### config.mk
export PLATFORM = asap7
export DESIGN_NAME = read_address_decoder
export DESIGN_NICKNAME = d
export VERILOG_FILES = /design/src/rtl/axi_xbar_pkg.sv /design/src/rtl/read_address_decoder_decerr_responder.sv /design/src/rtl/read_address_decoder.sv
export SDC_FILE = /design/constraint.sdc
export NUM_CORES = 1
export LEC_CHECK = 0
export ABC_AREA = 1
export BUFFER_PORTS_ARGS = -buffer_cell BUFx2_ASAP7_75t_R
export CORE_MARGIN = 1
export CORE_UTILIZATION = 50
export CORNER = TC
export DETAILED_ROUTE_END_ITERATION = 8
export GPL_TIMING_DRIVEN = 0
export HOLD_SLACK_MARGIN = 2.0
export PLACE_DENSITY = 0.86
export SLEW_MARGIN = 0
export SYNTH_ARGS = -nofsm -noshare
export SYNTH_HDL_FRONTEND = slang
export SYNTH_HIERARCHICAL = 1
export SYNTH_MINIMUM_KEEP_SIZE = 0
export SYNTH_SLANG_ARGS = --single-unit
### constraint.sdc
# times in ps, capacitances in fF
create_clock -name clk -period 480 [get_ports clk]
set_input_delay 48 -clock clk [delete_from_list [all_inputs] [get_ports clk]]
set_output_delay 48 -clock clk [all_outputs]
set_load 0.5 [all_outputs]
### src/rtl/axi_xbar_pkg.sv
// Shared constants for the AXI crossbar: target region codes, response and
// burst encodings, and the DECERR responder state type.
package axi_xbar_pkg;

    // Number of address bits used to select a region (top bits of araddr).
    localparam int REGION_W = 2;

    // Region codes produced by the address decode.
    localparam logic [1:0] TGT_S0     = 2'd0;
    localparam logic [1:0] TGT_S1     = 2'd1;
    localparam logic [1:0] TGT_S2     = 2'd2;
    localparam logic [1:0] TGT_DECERR = 2'd3;

    localparam int NUM_SLAVES = 3;

    // AXI response codes.
    localparam logic [1:0] RESP_OKAY   = 2'b00;
    localparam logic [1:0] RESP_DECERR = 2'b11;

    // AXI burst type codes.
    localparam logic [1:0] BURST_FIXED = 2'b00;
    localparam logic [1:0] BURST_INCR  = 2'b01;
    localparam logic [1:0] BURST_WRAP  = 2'b10;

    typedef enum logic {
        DECERR_IDLE = 1'b0,
        DECERR_RESP = 1'b1
    } decerr_state_t;

    // Bit position of the region field's MSB for a given address width.
    function automatic int region_msb(input int addr_w);
        return addr_w - 1;
    endfunction

endpackage

### src/rtl/read_address_decoder_decerr_responder.sv
// Internal responder for unmapped reads: emits arlen+1 DECERR beats on the
// R side and signals completion on the last accepted beat.
module decerr_responder #(
    parameter int ID_W = 6
) (
    input  logic            clk,
    input  logic            rst_n,
    input  logic            req,
    input  logic [7:0]      arlen,
    input  logic [ID_W-1:0] arid,
    output logic            load,
    output logic [ID_W-1:0] rid,
    output logic            rvalid,
    output logic            rlast,
    input  logic            rready,
    output logic            done
);
    import axi_xbar_pkg::*;

    decerr_state_t   state_reg, state_next;
    logic [7:0]      beats_reg, beats_next;
    logic [ID_W-1:0] rid_reg, rid_next;

    // State, remaining-beat counter and response ID registers.
    always_ff @(posedge clk) begin
        if (!rst_n) begin
            state_reg <= DECERR_IDLE;
            beats_reg <= '0;
            rid_reg   <= '0;
        end else begin
            state_reg <= state_next;
            beats_reg <= beats_next;
            rid_reg   <= rid_next;
        end
    end

    // Next state: load a burst from IDLE, count beats down in RESP.
    always_comb begin
        state_next = state_reg;
        beats_next = beats_reg;
        rid_next   = rid_reg;
        load       = 1'b0;
        rvalid     = 1'b0;
        rlast      = 1'b0;
        done       = 1'b0;
        case (state_reg)
            DECERR_IDLE: begin
                if (req) begin
                    load       = 1'b1;
                    state_next = DECERR_RESP;
                    beats_next = arlen;
                    rid_next   = arid;
                end
            end
            DECERR_RESP: begin
                rvalid = 1'b1;
                rlast  = (beats_reg == 8'd0);
                if (rready) begin
                    if (beats_reg == 8'd0) begin
                        done       = 1'b1;
                        state_next = DECERR_IDLE;
                    end else begin
                        beats_next = beats_reg - 8'd1;
                    end
                end
            end
            default: state_next = DECERR_IDLE;
        endcase
    end

    assign rid = rid_reg;

endmodule

### src/rtl/read_address_decoder.sv
// Per-master AR front end: decodes the target region, holds one AR beat in a
// register slice toward the selected arbiter, and keeps all in-flight reads on
// a single target so this master's R data stays in order.
module read_address_decoder #(
    parameter int ADDR_W          = 12,
    parameter int ID_W            = 6,
    parameter int MAX_OUTSTANDING = 8,
    parameter int CNT_W           = 4
) (
    input  logic              clk,
    input  logic              rst_n,
    input  logic [ADDR_W-1:0] s_axi_araddr,
    input  logic [7:0]        s_axi_arlen,
    input  logic [2:0]        s_axi_arsize,
    input  logic [1:0]        s_axi_arburst,
    input  logic [ID_W-1:0]   s_axi_arid,
    input  logic              s_axi_arvalid,
    output logic              s_axi_arready,
    output logic [ADDR_W-1:0] ar_decoder_araddr_s0,
    output logic [7:0]        ar_decoder_arlen_s0,
    output logic [2:0]        ar_decoder_arsize_s0,
    output logic [1:0]        ar_decoder_arburst_s0,
    output logic [ID_W-1:0]   ar_decoder_arid_s0,
    output logic              ar_decoder_valid_s0,
    input  logic              ar_decoder_ready_s0,
    output logic [ADDR_W-1:0] ar_decoder_araddr_s1,
    output logic [7:0]        ar_decoder_arlen_s1,
    output logic [2:0]        ar_decoder_arsize_s1,
    output logic [1:0]        ar_decoder_arburst_s1,
    output logic [ID_W-1:0]   ar_decoder_arid_s1,
    output logic              ar_decoder_valid_s1,
    input  logic              ar_decoder_ready_s1,
    output logic [ADDR_W-1:0] ar_decoder_araddr_s2,
    output logic [7:0]        ar_decoder_arlen_s2,
    output logic [2:0]        ar_decoder_arsize_s2,
    output logic [1:0]        ar_decoder_arburst_s2,
    output logic [ID_W-1:0]   ar_decoder_arid_s2,
    output logic              ar_decoder_valid_s2,
    input  logic              ar_decoder_ready_s2,
    input  logic              r_done,
    output logic [1:0]        r_sel,
    output logic              r_sel_valid,
    output logic [ID_W-1:0]   decerr_rid,
    output logic              decerr_rvalid,
    output logic              decerr_rlast,
    input  logic              decerr_rready
);
    import axi_xbar_pkg::*;

    localparam int TGT_MSB = region_msb(ADDR_W);

    // Held AR beat (1-deep register slice).
    logic              pending_valid_reg;
    logic [ADDR_W-1:0] addr_reg;
    logic [7:0]        len_reg;
    logic [2:0]        size_reg;
    logic [1:0]        burst_reg;
    logic [ID_W-1:0]   id_reg;
    logic [1:0]        sel_reg;

    // Outstanding-read tracking.
    logic [CNT_W-1:0]  count_reg, count_next;
    logic [1:0]        r_sel_reg;
    // Holds arready low for the first cycle after reset release.
    logic              init_reg;

    logic [1:0]            tgt;
    logic                  stall;
    logic                  accept;
    logic                  out_hs;
    logic                  decerr_load;
    logic                  decerr_done;
    logic [NUM_SLAVES-1:0] slave_ready;
    logic [NUM_SLAVES-1:0] slave_valid;

    assign tgt = s_axi_araddr[TGT_MSB -: REGION_W];

    assign slave_ready = {ar_decoder_ready_s2, ar_decoder_ready_s1, ar_decoder_ready_s0};

    generate
        for (genvar gi = 0; gi < NUM_SLAVES; gi++) begin : g_slave_valid
            assign slave_valid[gi] = pending_valid_reg && (sel_reg == 2'(gi));
        end
    endgenerate

    // The held beat leaves either through its arbiter or into the DECERR FSM.
    assign out_hs = (|(slave_valid & slave_ready)) || decerr_load;

    // Never exceed the outstanding limit and never switch target mid-flight.
    assign stall = (count_reg == CNT_W'(MAX_OUTSTANDING)) ||
                   ((count_reg != '0) && (tgt != r_sel_reg));

    assign s_axi_arready = init_reg && !stall && (!pending_valid_reg || out_hs);
    assign accept        = s_axi_arvalid && s_axi_arready;

    // Reset-release gate for arready.
    always_ff @(posedge clk) begin
        if (!rst_n) begin
            init_reg <= 1'b0;
        end else begin
            init_reg <= 1'b1;
        end
    end

    // Register slice: load on accept, empty when the held beat is issued.
    always_ff @(posedge clk) begin
        if (!rst_n) begin
            pending_valid_reg <= 1'b0;
            sel_reg           <= TGT_S0;
        end else if (accept) begin
            pending_valid_reg <= 1'b1;
            sel_reg           <= tgt;
        end else if (out_hs) begin
            pending_valid_reg <= 1'b0;
        end
    end

    // Payload is not reset; it is only observed while pending_valid_reg is set.
    always_ff @(posedge clk) begin
        if (accept) begin
            addr_reg  <= s_axi_araddr;
            len_reg   <= s_axi_arlen;
            size_reg  <= s_axi_arsize;
            burst_reg <= s_axi_arburst;
            id_reg    <= s_axi_arid;
        end
    end

    // Outstanding count: +1 per accept, -1 per completion (external or DECERR).
    always_comb begin
        count_next = count_reg;
        if (accept && !(r_done || decerr_done)) begin
            count_next = count_reg + 1'b1;
        end else if (!accept && (r_done || decerr_done)) begin
            count_next = count_reg - 1'b1;
        end
    end

    // Outstanding count and R-mux selection; r_sel keeps its value at zero.
    always_ff @(posedge clk) begin
        if (!rst_n) begin
            count_reg <= '0;
            r_sel_reg <= TGT_S0;
        end else begin
            count_reg <= count_next;
            if (accept) begin
                r_sel_reg <= tgt;
            end
        end
    end

    decerr_responder #(
        .ID_W (ID_W)
    ) u_decerr (
        .clk    (clk),
        .rst_n  (rst_n),
        .req    (pending_valid_reg && (sel_reg == TGT_DECERR)),
        .arlen  (len_reg),
        .arid   (id_reg),
        .load   (decerr_load),
        .rid    (decerr_rid),
        .rvalid (decerr_rvalid),
        .rlast  (decerr_rlast),
        .rready (decerr_rready),
        .done   (decerr_done)
    );

    assign r_sel       = r_sel_reg;
    assign r_sel_valid = (count_reg != '0);

    assign ar_decoder_valid_s0 = slave_valid[0];
    assign ar_decoder_valid_s1 = slave_valid[1];
    assign ar_decoder_valid_s2 = slave_valid[2];

    assign ar_decoder_araddr_s0  = addr_reg;
    assign ar_decoder_arlen_s0   = len_reg;
    assign ar_decoder_arsize_s0  = size_reg;
    assign ar_decoder_arburst_s0 = burst_reg;
    assign ar_decoder_arid_s0    = id_reg;
    assign ar_decoder_araddr_s1  = addr_reg;
    assign ar_decoder_arlen_s1   = len_reg;
    assign ar_decoder_arsize_s1  = size_reg;
    assign ar_decoder_arburst_s1 = burst_reg;
    assign ar_decoder_arid_s1    = id_reg;
    assign ar_decoder_araddr_s2  = addr_reg;
    assign ar_decoder_arlen_s2   = len_reg;
    assign ar_decoder_arsize_s2  = size_reg;
    assign ar_decoder_arburst_s2 = burst_reg;
    assign ar_decoder_arid_s2    = id_reg;

    // A completion with nothing outstanding means the R side is out of sync.
    r_done_legal: assert property (@(posedge clk) disable iff (!rst_n)
                                   !(r_done && (count_reg == '0)));

endmodule

==> flow_metrics.env <==
export IMPL_crit_path_cell_trace="NOR2x1 > AND2x2 > AND2x2 > BUFx5 > NOR2x1 > OAI21x1 > NOR2x1 > NOR3x2 > BUFx3 > NAND2x1 > FAx1 > INVx1 > AOI21x1 > OAI21x1 > NAND2x1 > NOR2x1"
export IMPL_ys_seq_area_share_pct=34.66
export IMPL_p_seq_share_pct=33.6
export IMPL_peakVddDrop_v=0.002672
export IMPL_detail_route_wl_per_cell_um=1.537
export IMPL_drt_iter0_markers=46
export IMPL_synthesis_area_um2=45.43
export IMPL_overflow=0
export IMPL_clkTransAtPathRegs_ps=48
export IMPL_path_buf_inv=3
export IMPL_die_height_um=11.53
export IMPL_path_max_fanout=10
export IMPL_portBuffers=146
export IMPL_netSwitchingPower_uw=230.5
export IMPL_hold_viol=0
export IMPL_maxCapViolCount=0
export IMPL_cp_end_kind="flop"
export IMPL_vias=3588
export IMPL_ant_nets=0
export IMPL_min_period_ps=453.1
export IMPL_fmax_mhz=2207
export IMPL_skew_ps=6.118
export IMPL_synth_fa_ha_area_share_pct=0.4493
export IMPL_layout_drive_gt1_share_pct=55.54
export IMPL_dp_final_hpwl_um=796.1
export IMPL_p_leak_uw=0.05700
export IMPL_syn_nets=429
export IMPL_crit_slowest_cell="DFFHQNx2"
export IMPL_finalSetupTns_ps=0
export IMPL_hold_path_class="in -> reg"
export IMPL_start_kind="flop"
export IMPL_ys_ff_latch=54
export IMPL_grt_util_all_layers_pct=9.052
export IMPL_largest_register_ff_count=12
export IMPL_outcome="completed"
export IMPL_synth_xor_area_share_pct=2.471
export IMPL_rows=35
export IMPL_p_int_uw=479.6
export IMPL_cts_root_buffer="BUFx2"
export IMPL_yosys_area_share_simple_pct=22.11
export IMPL_wl_um=996
export IMPL_switching_share_pct=32.45
export IMPL_slowest_delay_ps=80
export IMPL_ios=147
export IMPL_finalSetupViolations=0
export IMPL_vias_per_cell=5.537
export IMPL_first_pass_iters=4
export IMPL_drcViolationCount=0
export IMPL_cts_tree="built"
export IMPL_htree_levels=2
export IMPL_synthCells=389
export IMPL_period_share_pct=94.40
export IMPL_grt_pass1_vias=3598
export IMPL_chipWidth_um=11.53
export IMPL_start_util_pct=50.58
export IMPL_crit_top_cell="NOR2x1"
export IMPL_maxSlewViolCount=0
export IMPL_dieArea_um2=133.0
export IMPL_grt_pass1_wl_um=1599
export IMPL_gp_congestion=0.5850
export IMPL_powerDensity_nw_per_um2=11510
export IMPL_final_core_util_pct=68.72
export IMPL_clockBufferDepth=2
export IMPL_rsz0062_at_grt="false"
export IMPL_pwr_share_clk_pct=10.8
export IMPL_synth_comb_area_leader="simple AND/OR/NAND/NOR gates"
export IMPL_max_slew_margin_rel_pct=81.90
export IMPL_area_growth_pct=35.85
export IMPL_synth_cell_types=30
export IMPL_antennaDiodeCount=0
export IMPL_avgSynthCellArea_um2=0.1168
export IMPL_cts_buffers=5
export IMPL_grt_max_degree=17
export IMPL_final_cell_area_um2=61.72
export IMPL_path_class="reg -> reg"
export IMPL_placedInstanceArea_um2=58.12
export IMPL_fill_cells=467
export IMPL_clock_sinks=54
export IMPL_synth_warnings=33
export IMPL_nets=617
export IMPL_p_comb_share_pct=55.6
export IMPL_cp_required_ps=532
export IMPL_clock_latency_ps=59
export IMPL_cp_arrival_ps=505
export IMPL_worstMarginPinSlew_ps=57.91
export IMPL_fin_hold_ws_ps=5.488
export IMPL_core_um2=89.81
export IMPL_critPathTopFamily="simple AND/OR/NAND/NOR gates"
export IMPL_synth_compound_area_share_pct=20.76
[stage by stage]
step,setup WS (ps),cells,total power (uW)
2_1_floorplan,40.33,389,476.8
3_3_place_gp,8.204,605,625.9
3_5_place_dp,2.908,605,633.4
4_1_cts,2.326,632,708.6
5_1_grt,3.643,648,739.2
6_report,26.86,648,710.1
[area by class of cell]
type	count	area, um^2	share of cell area [%]
plain buffers	75	6.065	9.828
clock buffers	7	0.8748	1.417
clock inverters	1	0.07290	0.1181
inverters	62	2.814	4.559
multi-input cells	198	20.81	33.71
flip-flops and latches	54	15.76	25.54
well taps	70	2.041	3.307
repair buffers	181	13.28	21.52
[final timing paths]
check / start / to / slack [ps] / cells after the start
worst min register to register: u_decerr/beats_reg[2]$_SDFFE_PN0P_ / u_decerr/beats_reg[2]$_SDFFE_PN0P_ / 58 / 1
worst max-delay path: r_sel[1]$_SDFFE_PN0P_ / count_reg[2]$_SDFFE_PN0P_ / 27 / 16
worst min-delay path: s_axi_arlen[3] / ar_decoder_arlen_s0[3]$_DFFE_PP_ / 5 / 2
worst max register to register: r_sel[1]$_SDFFE_PN0P_ / count_reg[2]$_SDFFE_PN0P_ / 27 / 16
[cells by family after synthesis]
group           after synthesis
fa+ha+maj                     1
simple gates                 99
compound gates               91
buf+inv                     137
flops                        54
xor+xnor                      7
[per-layer routing]
| metal | global-route usage [%] | vias up | routed length, um |
|---|---|---|---|
| M5 | 3.066 | 0 | 58 |
| M3 | 19.20 | 224 | 486 |
| M2 | 16.76 | 1766 | 334 |
| M1 | - | 1509 | - |
| M4 | 5.112 | 89 | 117 |
| M7 | 0 | - | 0 |
| M6 | 0 | 0 | 0 |
[power groups by stage]
stage	clock network [uW]	logic [uW]	registers, uW
after detailed placement	0	388	246
after CTS	77.5	392	239
after floorplan	0	234	243
final	76.8	394	239
after global routing	80.9	416	242
after global placement	0	381	245
[worst register-to-register path, stage by stage, from the launching register on]
cell	delay, ps
DFFHQNx2	80
NOR2x1	29
AND2x2	27
AND2x2	18
BUFx5	29
NOR2x1	19
OAI21x1	16
NOR2x1	29
NOR3x2	33
BUFx3	38
NAND2x1	21
FAx1	28
INVx1	19
AOI21x1	17
OAI21x1	19
NAND2x1	12
NOR2x1	10
[cells in the final DEF, fill, tap and decap left out, types with 3 or more instances in the layout]
cell	n
NAND2x2	5
AOI21x1	20
INVx1	57
AND2x2	7
BUFx3	8
AO21x2	10
NOR2x1	50
OA21x2	15
NAND3x1	5
DFFHQNx1	53
AO21x1	29
AND3x1	4
NOR2x2	5
OAI21x1	16
INVx2	3
BUFx2	247
INVx3	3
BUFx6f	4
NAND2x1	17
NOR3x1	3
XOR2x2	6
[Yosys cell counts]
cell / count / area [um^2]
AO21x2: 10 / 1.021
OAI21x1: 16 / 1.866
NOR2x1: 50 / 4.374
OR2x2: 1 / 0.08748
AOI21x1: 20 / 2.333
INVx3: 2 / 0.1458
AO21x1: 29 / 2.537
DFFHQNx1: 54 / 15.75
XNOR2x2: 1 / 0.1604
NAND2x1: 17 / 1.487
BUFx4f: 1 / 0.1166
BUFx3: 2 / 0.1750
AND4x1: 1 / 0.1021
BUFx5: 1 / 0.1166
AND3x1: 4 / 0.3499
NAND3x1: 5 / 0.8019
BUFx12f: 1 / 0.2624
BUFx2: 66 / 4.811
OAI22x1: 1 / 0.1458
NOR2x2: 5 / 0.7290
NOR3x2: 1 / 0.2916
NAND2x2: 5 / 0.7290
AND2x2: 7 / 0.6124
BUFx6f: 4 / 0.5832
FAx1: 1 / 0.2041
INVx1: 57 / 2.493
OA21x2: 15 / 1.531
NOR3x1: 3 / 0.4811
INVx2: 3 / 0.1750
XOR2x2: 6 / 0.9623
[repair_timing]
item                       4_1_cts  5_1_grt
hold endpoints to repair        19       10
setup endpoints to repair        0        1
hold buffers                    19       10
gates resized for setup          0        1
setup buffers                    0        6
Note: power is estimated with default switching activity, not from simulation.
